## src/rtl/muldiv_issue_ctrl.sv

```systemverilog
// muldiv_issue_ctrl: EX-stage requester for the M-extension multiplier and divider.
// Resolves RISC-V divide special cases locally. A one-entry cache returns the
// div/rem companion result. All other ops go to the multiplier or the divider.
//
// Ports:
//   clk, rst            clock, asynchronous active-high reset
//   m_valid, funct3     valid M-type op in EX and its op select
//   a, b                rs1 / rs2 operand values
//   flush               kill the op currently in EX
//   ex_hold             downstream stalled; hold the completed result
//   stall               freeze IF/ID/EX while an op is in progress
//   done, result        result valid strobe and 32-bit result
//   mul_enable          multiplier request, held high until mul_resp
//   mul_a, mul_b        operands for the multiplier
//   mul_funct3          op select for the multiplier
//   mul_resp, mul_f     multiplier completion pulse and result
//   div_enable          divider start, one-cycle pulse
//   div_a, div_b        operands for the divider
//   div_funct3          op select seen by the divider
//   div_resp, div_f     divider completion pulse and result
module muldiv_issue_ctrl #(
    parameter int XLEN = 32
) (
    input  logic            clk,
    input  logic            rst,
    input  logic            m_valid,
    input  logic [2:0]      funct3,
    input  logic [XLEN-1:0] a,
    input  logic [XLEN-1:0] b,
    input  logic            flush,
    input  logic            ex_hold,
    output logic            stall,
    output logic            done,
    output logic [XLEN-1:0] result,
    output logic            mul_enable,
    output logic [XLEN-1:0] mul_a,
    output logic [XLEN-1:0] mul_b,
    output logic [2:0]      mul_funct3,
    input  logic            mul_resp,
    input  logic [XLEN-1:0] mul_f,
    output logic            div_enable,
    output logic [XLEN-1:0] div_a,
    output logic [XLEN-1:0] div_b,
    output logic [2:0]      div_funct3,
    input  logic            div_resp,
    input  logic [XLEN-1:0] div_f
);

    localparam logic [2:0] S_IDLE     = 3'd0;
    localparam logic [2:0] S_MUL_WAIT = 3'd1;
    localparam logic [2:0] S_DIV_WAIT = 3'd2;
    localparam logic [2:0] S_DIV_PAIR = 3'd3;
    localparam logic [2:0] S_DONE     = 3'd4;
    localparam logic [2:0] S_DRAIN    = 3'd5;

    localparam logic [XLEN-1:0] INT_MIN = {1'b1, {(XLEN-1){1'b0}}};
    localparam logic [XLEN-1:0] ALL_ONE = {XLEN{1'b1}};

    logic [2:0]      state_q, state_d;
    logic [XLEN-1:0] op_a_q, op_a_d;
    logic [XLEN-1:0] op_b_q, op_b_d;
    logic [2:0]      op_f3_q, op_f3_d;
    logic [XLEN-1:0] result_q, result_d;
    logic            mul_en_q, mul_en_d;
    logic            div_en_q, div_en_d;

    logic            cache_valid_q, cache_valid_d;
    logic [XLEN-1:0] cache_a_q, cache_a_d;
    logic [XLEN-1:0] cache_b_q, cache_b_d;
    logic            cache_signed_q, cache_signed_d;
    logic [XLEN-1:0] cache_quot_q, cache_quot_d;
    logic [XLEN-1:0] cache_rem_q, cache_rem_d;

    logic is_mul;
    logic is_signed;
    logic is_rem;
    logic b_zero;
    logic ovf;
    logic hit;
    logic drain_resp;

    // funct3[2]=0 selects the multiplier group; for div ops funct3[0]=1
    // means unsigned and funct3[1]=1 means remainder.
    assign is_mul    = ~funct3[2];
    assign is_signed = ~funct3[0];
    assign is_rem    = funct3[1];
    assign b_zero    = (b == '0);
    assign ovf       = is_signed && (a == INT_MIN) && (b == ALL_ONE);
    assign hit       = cache_valid_q && (a == cache_a_q) && (b == cache_b_q)
                    && (cache_signed_q == is_signed);

    // While draining, the op register still says which unit owes a response.
    assign drain_resp = op_f3_q[2] ? div_resp : mul_resp;

    always_comb begin
        state_d        = state_q;
        op_a_d         = op_a_q;
        op_b_d         = op_b_q;
        op_f3_d        = op_f3_q;
        result_d       = result_q;
        mul_en_d       = mul_en_q && !mul_resp;
        div_en_d       = 1'b0;
        cache_valid_d  = cache_valid_q;
        cache_a_d      = cache_a_q;
        cache_b_d      = cache_b_q;
        cache_signed_d = cache_signed_q;
        cache_quot_d   = cache_quot_q;
        cache_rem_d    = cache_rem_q;

        case (state_q)
            S_IDLE: begin
                if (m_valid && !flush) begin
                    if (is_mul) begin
                        op_a_d   = a;
                        op_b_d   = b;
                        op_f3_d  = funct3;
                        mul_en_d = 1'b1;
                        state_d  = S_MUL_WAIT;
                    end else if (b_zero) begin
                        result_d = is_rem ? a : ALL_ONE;
                        state_d  = S_DONE;
                    end else if (ovf) begin
                        result_d = is_rem ? '0 : INT_MIN;
                        state_d  = S_DONE;
                    end else if (hit) begin
                        result_d = is_rem ? cache_rem_q : cache_quot_q;
                        state_d  = S_DONE;
                    end else begin
                        op_a_d   = a;
                        op_b_d   = b;
                        op_f3_d  = funct3;
                        div_en_d = 1'b1;
                        state_d  = S_DIV_WAIT;
                    end
                end
            end

            S_MUL_WAIT: begin
                if (mul_resp) begin
                    if (flush) begin
                        state_d = S_IDLE;
                    end else begin
                        result_d = mul_f;
                        state_d  = S_DONE;
                    end
                end else if (flush) begin
                    state_d = S_DRAIN;
                end
            end

            S_DIV_WAIT: begin
                if (div_resp) begin
                    if (flush) begin
                        state_d = S_IDLE;
                    end else begin
                        result_d = div_f;
                        state_d  = S_DIV_PAIR;
                    end
                end else if (flush) begin
                    state_d = S_DRAIN;
                end
            end

            // result_q holds the primary result; div_f now shows the
            // companion because div_funct3 has its rem/div bit flipped.
            S_DIV_PAIR: begin
                cache_valid_d  = 1'b1;
                cache_a_d      = op_a_q;
                cache_b_d      = op_b_q;
                cache_signed_d = ~op_f3_q[0];
                cache_quot_d   = op_f3_q[1] ? div_f : result_q;
                cache_rem_d    = op_f3_q[1] ? result_q : div_f;
                state_d        = flush ? S_IDLE : S_DONE;
            end

            S_DONE: begin
                if (flush || !ex_hold) begin
                    state_d = S_IDLE;
                end
            end

            S_DRAIN: begin
                if (drain_resp) begin
                    state_d = S_IDLE;
                end
            end

            default: begin
                state_d = S_IDLE;
            end
        endcase
    end

    always_ff @(posedge clk or posedge rst) begin
        if (rst) begin
            state_q        <= S_IDLE;
            op_a_q         <= '0;
            op_b_q         <= '0;
            op_f3_q        <= '0;
            result_q       <= '0;
            mul_en_q       <= 1'b0;
            div_en_q       <= 1'b0;
            cache_valid_q  <= 1'b0;
            cache_a_q      <= '0;
            cache_b_q      <= '0;
            cache_signed_q <= 1'b0;
            cache_quot_q   <= '0;
            cache_rem_q    <= '0;
        end else begin
            state_q        <= state_d;
            op_a_q         <= op_a_d;
            op_b_q         <= op_b_d;
            op_f3_q        <= op_f3_d;
            result_q       <= result_d;
            mul_en_q       <= mul_en_d;
            div_en_q       <= div_en_d;
            cache_valid_q  <= cache_valid_d;
            cache_a_q      <= cache_a_d;
            cache_b_q      <= cache_b_d;
            cache_signed_q <= cache_signed_d;
            cache_quot_q   <= cache_quot_d;
            cache_rem_q    <= cache_rem_d;
        end
    end

    // Reset forces stall low even while EX still presents a valid op.
    assign stall      = m_valid && (state_q != S_DONE) && !rst;
    assign done       = (state_q == S_DONE) && !flush;
    assign result     = result_q;
    assign mul_enable = mul_en_q;
    assign mul_a      = op_a_q;
    assign mul_b      = op_b_q;
    assign mul_funct3 = op_f3_q;
    assign div_enable = div_en_q;
    assign div_a      = op_a_q;
    assign div_b      = op_b_q;
    assign div_funct3 = (state_q == S_DIV_PAIR) ? (op_f3_q ^ 3'b010) : op_f3_q;

endmodule
```

## config.mk

```make
export PLATFORM = ihp-sg13g2
export DESIGN_NAME = muldiv_issue_ctrl
export DESIGN_NICKNAME = d
export VERILOG_FILES = /design/src/rtl/muldiv_issue_ctrl.sv
export SDC_FILE = /design/constraint.sdc
export NUM_CORES = 1
export LEC_CHECK = 0
export ABC_CLOCK_PERIOD_IN_PS = 5600
export BUFFER_PORTS_ARGS = -buffer_cell sg13g2_buf_4
export CAP_MARGIN = 10
export CORE_UTILIZATION = 55
export DETAILED_ROUTE_END_ITERATION = 6
export PLACE_DENSITY = 0.87
export SYNTH_ARGS = -nofsm -noshare
export SYNTH_HDL_FRONTEND = slang
export SYNTH_SLANG_ARGS = --single-unit
```

## constraint.sdc

```tcl
create_clock -name clk -period 5.6 [get_ports clk]
set_input_delay 0.28 -clock clk [delete_from_list [all_inputs] [get_ports clk]]
set_output_delay 0.28 -clock clk [all_outputs]
set_load 0.02 [all_outputs]
```

After elaboration in Yosys (flattened, before gate mapping)
Cells that the tools add are included.
{ "word_totals": {"word_cells": 111, "in_bits": 138, "regBits": 234, "out_inout_bits": 170} }
{ "classes": {"n_eq_ne": 23, "bitwise_logic": 3, "reduce_logical": 21, "mux": 51} }
{ "op_table": {"columns": ["cell", "n"], "rows": [
  ["$mux 32", 22],
  ["$pmux 32 s3", 1],
  ["$eq 32x32->1", 2],
  ["$eq 32x32->1 const B", 2],
  ["$mux 3", 15],
  ["$logic_not 32->1", 1],
  ["$ne 2x2->1 const B", 11],
  ["$pmux 3 s6", 1],
  ["$logic_and 1x1->1", 10],
  ["$mux 1", 10],
  ["$reduce_and 8->1", 1],
  ["$eq 3x2->1 const B", 2],
  ["$eq 3x3->1 const B", 2],
  ["$reduce_and 5->1", 1],
  ["$logic_not 1->1", 4],
  ["$mux 2", 2],
  ["$ne 4x4->1 const B", 1],
  ["$eq 3x1->1 const B", 1],
  ["$logic_not 3->1", 1],
  ["$ne 3x3->1 const B", 1],
  ["$not 1->1", 3],
  ["$reduce_and 3->1", 1],
  ["$reduce_bool 3->1", 1],
  ["$eq 1x1->1", 1],
  ["$logic_or 1x1->1", 1]
]} }

Logic depth before layout (Yosys ltp)
Gate-level depths: netlist of run 1.
{ "logic_depth": {"ltp_word": 10, "mapped_depth": 11, "mapped_depth_nobuf": 7} }

Worst setup path after synthesis of run 1
OpenSTA, ideal clock, no wires.
{ "synth_path": {"path_kind": "input -> register", "start": "in a[8]", "end": "reg op_f3_q[1] (netlist: mul_funct3[1])", "n_path_buf": 4, "t_arrival_ns": 1.565, "stages": 11, "slack_ns": 3.912, "setup_ns": 0.123, "required_ns": 5.477, "path_cell_list": "nor4_1 > nand4_1 > nor4_2 > and2_1 > a221oi_1 > buf_4 > o21ai_1 > buf_4 > buf_16 > buf_16 > mux2_1"} }
{ "synth_between": {"elab_chain_len": 6, "elab_cells_between_ends": 10, "cone_classes": "eq/ne: 4; reduce/logical: 6"} }
{ "synth_lines": {"columns": ["item", "line_no", "source"], "rows": [
  ["from (decl)", "28", "input logic [XLEN-1:0] a,"],
  ["$eq 32x32->1", "89", "assign hit = cache_valid_q && (a == cache_a_q) && (b == cache_b_q)"],
  ["$logic_and 1x1->1 (2 in a row)", "89", null],
  ["$logic_and 1x1->1", "90", "&& (cache_signed_q == is_signed);"],
  ["$ne 2x2->1 (no line)", null, null],
  ["$reduce_and 5->1 (no line) (*)", null, null],
  ["to (signal assigned)", "213", "op_f3_q <= op_f3_d;"],
  ["to (decl)", "62", "logic [2:0] op_f3_q, op_f3_d;"]
]} }
Mark *: on every way between the ends. The rest lies on a longest branch, timed or not.
A chain may end at the register's enable or synchronous reset.

Worst setup path after layout of run 1
{ "layout_path": {"start": "reg cache_a_q[20]", "end": "reg op_b_q[2] (netlist: div_b[2])"} }
{ "layout_between": {"elab_chain_len": 6} }
{ "layout_lines": {"columns": ["item", "line_no", "source"], "rows": [
  ["from (decl)", "68", "logic [XLEN-1:0] cache_a_q, cache_a_d;"],
  ["from (signal assigned)", "218", "cache_a_q <= cache_a_d;"],
  ["$eq 32x32->1", "89", null],
  ["$logic_and 1x1->1 (2 in a row)", "89", null],
  ["$logic_and 1x1->1", "90", null],
  ["$ne 2x2->1 (no line)", null, null],
  ["$reduce_and 5->1 (no line)", null, null],
  ["to (signal assigned)", "212", "op_b_q <= op_b_d;"],
  ["to (decl)", "61", "logic [XLEN-1:0] op_b_q, op_b_d;"]
]} }
No other way between the ends.

==> results.txt, run 1 <==
The global router's overall resource usage is 12.7%. The arrival time at the worst endpoint came out at 3.16 ns. The clock drives 234 sinks. In this run the critical register-to-register path is launched from cache_a_q[20]$_DFFE_PP0P_. The depth of the worst hold-timing path came out at 2. The clock latency at the later pin of the worst-skew pair is 0.29 ns. The number of hold violations in the final report is 0. In this run the critical register-to-register path is captured at div_b[2]$_DFFE_PP0P_.

The setup total negative slack is 0 ns. The post-route DRC violation count is 0. The kind of start point of the critical path is a flop. VDD sags by at most 0.00551 V. The classification of the worst setup path is flop to flop. The max-fanout violation count is 0. The count of final setup violators is 0. The design draws 7.89 mW. In the final design database the tool counted 1640 nets.

The flow ran to the end, and the final reports show no timing, DRC or antenna violations. The die covers 55400 µm². The pin count of the biggest net entering global routing came out at 9. TritonCTS created 39 clock buffers. The maximum fanout along the worst path came out at 8. The length of routed Metal4 wiring is 2210 µm. The count of H-tree levels built during CTS came out at 3. Relative to the synthesized area, the layout overhead comes to 26.4%. For this run, the top clock speed supported by timing is 334 MHz. The worst setup path is captured at a flop.

The number of cells upsized or downsized after cts came out at 0. On the critical path, the stage with the largest delay is an instance of o21ai_1. In this run the tightest slew margin relative to its limit is 81.7%. Wire segments on Metal3 add up to 24100 µm in the final route.

The count of standard-cell rows is 52. The required time of the critical path is 5.77 ns. Among all cell types in the netlist, the one instantiated most often is dfrbpq_1. The average vias per placed instance came out at 6.67. The tightest min-delay check is of the input pin to flop type. For this block, the routed nets add up to 54600 µm of wire. The chip width came out at 235 µm.

The total overflow left after global routing is 0. The placer congestion estimate is 0.607. The period utilization came out at 53.5%.

The net count of the mapped netlist came out at 1300. The max-slew violation total from the final report is 0. The post-route antenna net violation count came out at 0. At the pin with the least slew margin, the transition time is 0.458 ns. The sum of routed wire segments on Metal2 came out at 28200 µm. The library cell occupying the most area in the post-synthesis netlist is dfrbpq_1.

The DRC violation total after the first TritonRoute iteration is 722. The startpoint identified for the worst hold timing path is funct3[2]. The area of the mapped netlist is 22100 µm².

The number of max-cap violations came out at 0. The root buffer selected by CTS is buf_8. Sequential elements use 51.9% of the synthesized area.

TritonCTS built the clock tree. The count of cell types in the netlist is 33. For this block, the via count after detailed routing is 10.0k. Across the placement rows, the number of tap cells is 0. By area the synthesized netlist is led by dfrbpq_1 (52%), mux2_1 (15%), o21ai_1 (4.5%), buf_1 (4.1%), nor2b_1 (3.3%). For this run, the slowest stage of the critical path takes 0.45 ns. The synthesized area divided by synthesized cell count is 19.0 µm².

The register bit count reported by yosys is 234. For flop-to-flop paths, the worst setup slack is 2.61 ns. Subtracting the final worst setup slack from the clock period gives 2.99 ns. The top-level I/O count is 308. The vertical die dimension came out at 235 µm. The wire length per cell after detailed routing came out at 36.3 µm.

The effective utilization at floorplan is 56.2%. Once detailed placement completed, the half-perimeter wirelength came to 44100 µm. The total inserted antenna cells came out at 0. The worst hold path terminates at div_enable$_DFF_PP0_.

After technology mapping, the gate count stands at 1162. The first global-routing pass estimated 79700 µm of wire. The cell depth of the worst flop-to-flop path is 11. Counting along the longest clock path gives a buffer depth of 3. The via count of the first global-routing pass is 10.2k. The number of port buffers is 307. Setup repair after global routing left no endpoint under its margin. The cell leakage power is 979 nW.

Between clock sinks in the finished design, the worst skew comes to 0.0120 ns. The signal on the critical path passes through xor2_1, nor4_1, nand4_1, nor4_2, a221oi_1, o21ai_1, buf_1, buf_1, buf_1, buf_1, mux2_1. The fraction of layout cells with a size suffix above 1 came out at 24.0%. The post-CTS setup-driven buffer insertion count is 0. The power density over the cells came out at 282 nW/µm². The cell that appears most often on the critical path is buf_1. Buffers inserted to repair hold after CTS numbered 0. The area of the core is 39300 µm².

For this run, the leading register cell type out of synthesis is dfrbpq_1. In the synthesized netlist, the cells that appear most often are dfrbpq_1 (234), mux2_1 (188), buf_1 (124), o21ai_1 (109), nor2b_1 (80). Clock-pin slew was measured on the worst setup and hold paths at 0.02 ns.

The synthesis warning total came out at 1. Of the post-synthesis cell area, the dominant cell type holds 51.9%. The count of TritonRoute iterations in the first routing pass came out at 5. The number of filler cells placed in the layout is 1623. The number of antenna violations at the first check in global routing came to 0.
==> metrics by stage <==
stage                     instances  worst slack [ns]  cell area (µm²)  hold WS, ns  utilization (%)
after floorplan                1162              1.15            22100        0.261                -
after global placement         1461              2.56            26200        0.271             66.7
after detailed placement       1461              2.51            26200        0.276             66.7
after CTS                      1503              2.69            27900        0.139             71.0
after global routing           1503              2.44            27900        0.136             71.0
final                          1503              2.61            27900        0.161             71.0
==> layer usage <==
layer	vias to the layer above	track usage, %	share of wire (%)
Metal1	4897	-	-
Metal2	4768	31.8	52
Metal3	356	19.9	44
Metal4	0	0.274	4.0
Metal5	-	0	0
==> power breakdown <==
part           internal, mW  switching, mW  total, mW
sequential             3.36          0.471       3.83
combinational          1.35           1.23       2.59
clock                 0.972          0.498       1.47
==> critical path, delay by kind of cell (launching register included) <==
family / cells / cell delay, ns
xor gates and xnor gates: 1 / 0.14
DFF: 1 / 0.18
and+or+nand+nor: 3 / 0.77
AOI/OAI and AO/OA: 2 / 0.69
muxes: 1 / 0.21
buffers and inverters: 4 / 0.88
==> cells by family (layout without fill, tap and decap cells) <==
kind of cell	count (synthesis)	after routing	synth area share, %
mux	194	194	16.0
xor+xnor	57	57	3.74
simple gates	271	271	11.0
buf+inv	155	496	6.19
compound gates	251	251	11.2
flops	234	234	51.9
==> placed cells by master (no fill, tap or decap), types with 4 or more instances in the layout <==
master	count
a21o_1	33
nor2_1	40
o21ai_1	109
a22oi_1	36
nor4_2	4
nand3_1	4
mux2_1	188
xnor2_1	17
inv_1	14
buf_16	33
mux2_2	6
nor4_1	28
nand2b_1	10
buf_8	9
nor3_1	4
xor2_1	40
buf_1	133
dfrbpq_1	234
nor2b_1	80
a21oi_1	71
nand2_1	72
nand4_1	16
buf_4	307
==> registers in the layout, summed over array words and instances (netlist names) <==
register and count:
cache_a_q 32, cache_quot_q 32, div_b 32, mul_funct3 3, div_enable 1, div_a 32, cache_rem_q 32, mul_enable 1
cache_b_q 32, cache_valid_q 1, cache_signed_q 1, result 32, state_q 3
==> layout make-up <==
cell class | count | area, µm² | area share, %
sequential | 234 | 11500 | 41.0
multi-input combinational | 773 | 9260 | 33.2
timing repair buffer | 440 | 5420 | 19.4
clock buffer | 42 | 1710 | 6.12
inverter | 14 | 76.2 | 0.273
==> worst max-delay path by stage <==
stage / startpoint / end / slack, ns
detailed placement: a[20] / div_b[0]$_DFFE_PP0P_ / 2.51
global placement: a[20] / div_b[5]$_DFFE_PP0P_ / 2.56
global route: cache_a_q[20]$_DFFE_PP0P_ / div_b[2]$_DFFE_PP0P_ / 2.44
floorplan: rst / cache_a_q[0]$_DFFE_PP0P_ / 1.15
CTS: cache_a_q[20]$_DFFE_PP0P_ / div_b[2]$_DFFE_PP0P_ / 2.69
finish: cache_a_q[20]$_DFFE_PP0P_ / div_b[2]$_DFFE_PP0P_ / 2.61
Power figures use the tool's default switching activity.
==> run 2, diff against run 1 <==
- ABC_CLOCK_PERIOD_IN_PS: 5600 -> 3100
- clock period: 5.6 -> 3.1 ns (I/O delays scaled with it)
==> results.txt, run 2 (synthesis gave the netlist of run 1 again) <==
The total congestion overflow after global routing was 0 (unchanged). The tap cell instance count is 0 (unchanged). The number of port buffers was 307 (unchanged). The fraction of layout cells with a size suffix above 1 came out at 24.3% (+0.32 points).

The pin count of the biggest net entering global routing is 9 (unchanged). In the layout the commonest cells are buf_4 (307), dfrbpq_1 (234), mux2_1 (188). In this run the critical register-to-register path is captured at div_a[6]$_DFFE_PP0P_. On the critical path, the stage with the largest delay is an instance of nor4_1. The via count is 9942 (-0.79%). The worst setup path is of the flop to flop kind. The maximum buffer depth of the clock tree came to 3 (unchanged).

The post-route DRC violation count is 0 (unchanged). The fmax is 437 MHz (+31%). The wire length per cell after detailed routing is 36.2 µm (-0.42%). The run finished with clean final reports. The power density over the cells was 509 nW/µm² (+80%).

Setup repair after global routing left no endpoint under its margin. The slack of the worst reg-to-reg path is 0.81 ns (-1.79 ns). The post-route antenna net violation count was 0 (unchanged). The max-fanout violation count was 0 (unchanged).

The average vias per placed instance is 6.58 (-1.4%). The global-route wire length before repair is 80000 µm (+0.43%). The global router's overall resource usage is 12.7% (+0.035 points). Compared with the post-synthesis result, the final layout area differs by 26.8%. The maximum VDD drop came out at 0.0119 V (+120%). The root buffer selected by CTS is buf_8. The count of hold buffers inserted by post-cts repair is 0 (unchanged). The chip width is 235 µm (unchanged). The final critical delay including setup and external delays is 2.29 ns (-0.707 ns). The headroom to the max-slew limit came out at 80.5% (-1.3 points).

The number of hold violations in the final report is 0 (unchanged). The max-slew violation total from the final report is 0 (unchanged). The clock latency at the later pin of the worst-skew pair came to 0.29 ns (about the same). Leaving out fill and tap cells, the most frequent cell in the layout is buf_4. The count of standard-cell rows is 52 (unchanged). The number of max-cap violations is 0 (unchanged). The number of cells upsized or downsized after cts is 0 (unchanged). The most critical setup path has its endpoint at div_a[6]$_DFFE_PP0P_.

The post-CTS setup-driven buffer insertion count came out at 0 (unchanged). The top-level I/O count is 308 (unchanged). The setup total negative slack was 0 ns (unchanged).

The total inserted antenna cells came to 0 (unchanged). TritonCTS built the clock tree. The worst hold slack is 0.0330 ns (-0.128 ns). The clock slew at the register clock pins of the worst setup and hold paths is 0.03 ns (about the same). The number of filler cells placed in the layout came out at 1630 (+0.43%). The placer congestion estimate came out at 0.609 (+0.48%). The worst setup path is captured at a flop. The startpoint of the lowest-slack register-to-register path is cache_a_q[20]$_DFFE_PP0P_. The DRC violation total after the first TritonRoute iteration was 626 (-13%). The die area is 55400 µm² (unchanged).

The number of antenna violations at the first check in global routing came out at 0 (unchanged). The half-perimeter wire length of the detailed placement result is 44600 µm (+1.2%). The count of H-tree levels built during CTS came out at 3 (unchanged). The count of final setup violators is 0 (unchanged).

The effective utilization at floorplan came out at 56.2% (unchanged). The kind of start point of the critical path is a flop. Counting stages on the worst path, the most repeated cell is buf_1. The area taken by multi-input logic gates is 9260 µm² (unchanged). The worst-margin pin slew is 0.489 ns (+0.0314 ns). The period utilization was 73.8% (+20 points). The required time of the critical path came out at 3.27 ns (-2.50 ns). Tracing the worst setup path back leads to its startpoint at cache_a_q[20]$_DFFE_PP0P_. In this run the worst hold path is classified as input pin to flop. The area of the core came out at 39300 µm² (unchanged). The number of sinks driven by the clock tree was 234 (unchanged). The via count of the first global-routing pass came out at 10.2k (-0.14%). Walking the worst path, the cells encountered are xor2_1, nor4_1, nand4_1, nor4_2, a221oi_1, o21ai_1, buf_1, buf_1, mux2_1. Broken down by cell family, the worst path's largest delay share belongs to simple AND/OR/NAND/NOR gates.

The maximum fanout along the worst path is 8 (unchanged). The instance count on the critical path is 9 (-2). The worst-case clock skew came out at 0.00982 ns (-0.00217 ns).

The arrival time at the worst endpoint is 2.46 ns (-0.70 ns). The vertical die dimension is 235 µm (unchanged). The stage delay of the slowest cell on the critical path is 0.28 ns (-0.17 ns).

The total CTS buffers came out at 39 (unchanged). The cell leakage power is 973 nW (-0.58%). The wire length after detailed routing was 54700 µm (+0.18%). The sequential cell area in the final layout came out at 11500 µm² (unchanged). The cell depth of the worst flop-to-flop path was 9 (-2). The count of TritonRoute iterations in the first routing pass is 5 (unchanged). The buffers plus inverters on the worst setup path is 2 (-2). The number of nets at the end of the flow is 1649 (+0.55%).
## run 2: worst min path at each step
stage | from | to | cells after the start
finish | funct3[2] | div_enable$_DFF_PP0_ | 2
global route | funct3[2] | div_enable$_DFF_PP0_ | 2
CTS | funct3[2] | div_enable$_DFF_PP0_ | 2
detailed placement | cache_rem_q[22]$_DFFE_PP0P_ | cache_rem_q[22]$_DFFE_PP0P_ | 2
global placement | cache_quot_q[31]$_DFFE_PP0P_ | cache_quot_q[31]$_DFFE_PP0P_ | 2
floorplan | funct3[2] | div_enable$_DFF_PP0_ | 1
## run 2: stage by stage
| stage | setup WS [ns] | cell area [µm²] | utilization (%) | cells | power, mW |
|---|---|---|---|---|---|
| floorplan | 0.732 | 22100 | - | 1162 | 9.55 |
| global placement | 0.808 | 26300 | 66.9 | 1470 | 11.4 |
| detailed placement | 0.767 | 26300 | 66.9 | 1470 | 11.6 |
| CTS | 0.828 | 28000 | 71.2 | 1512 | 14.3 |
| global route | 0.663 | 28000 | 71.2 | 1512 | 14.8 |
| finish | 0.812 | 28000 | 71.2 | 1512 | 14.3 |
## run 2: cell type report
| class | instances | area share (%) |
|---|---|---|
| sequential | 234 | 40.9 |
| multi-input combinational | 773 | 33.1 |
| timing repair buffer | 449 | 19.6 |
| clock buffer | 42 | 6.10 |
| inverter | 14 | 0.279 |
## run 2: layer usage
metal	global-route usage [%]	wire length (µm)	vias to the layer above
Metal1	-	-	4918
Metal2	31.9	28600	4703
Metal3	19.7	23700	316
Metal4	0.651	2410	5
Metal5	0	26	-
## run 2: power breakdown
part,switching (mW),total (mW),internal (mW)
Combinational,2.23,4.69,2.45
Sequential,0.842,6.91,6.07
Clock,0.900,2.66,1.76
Total,3.97,14.3,10.3
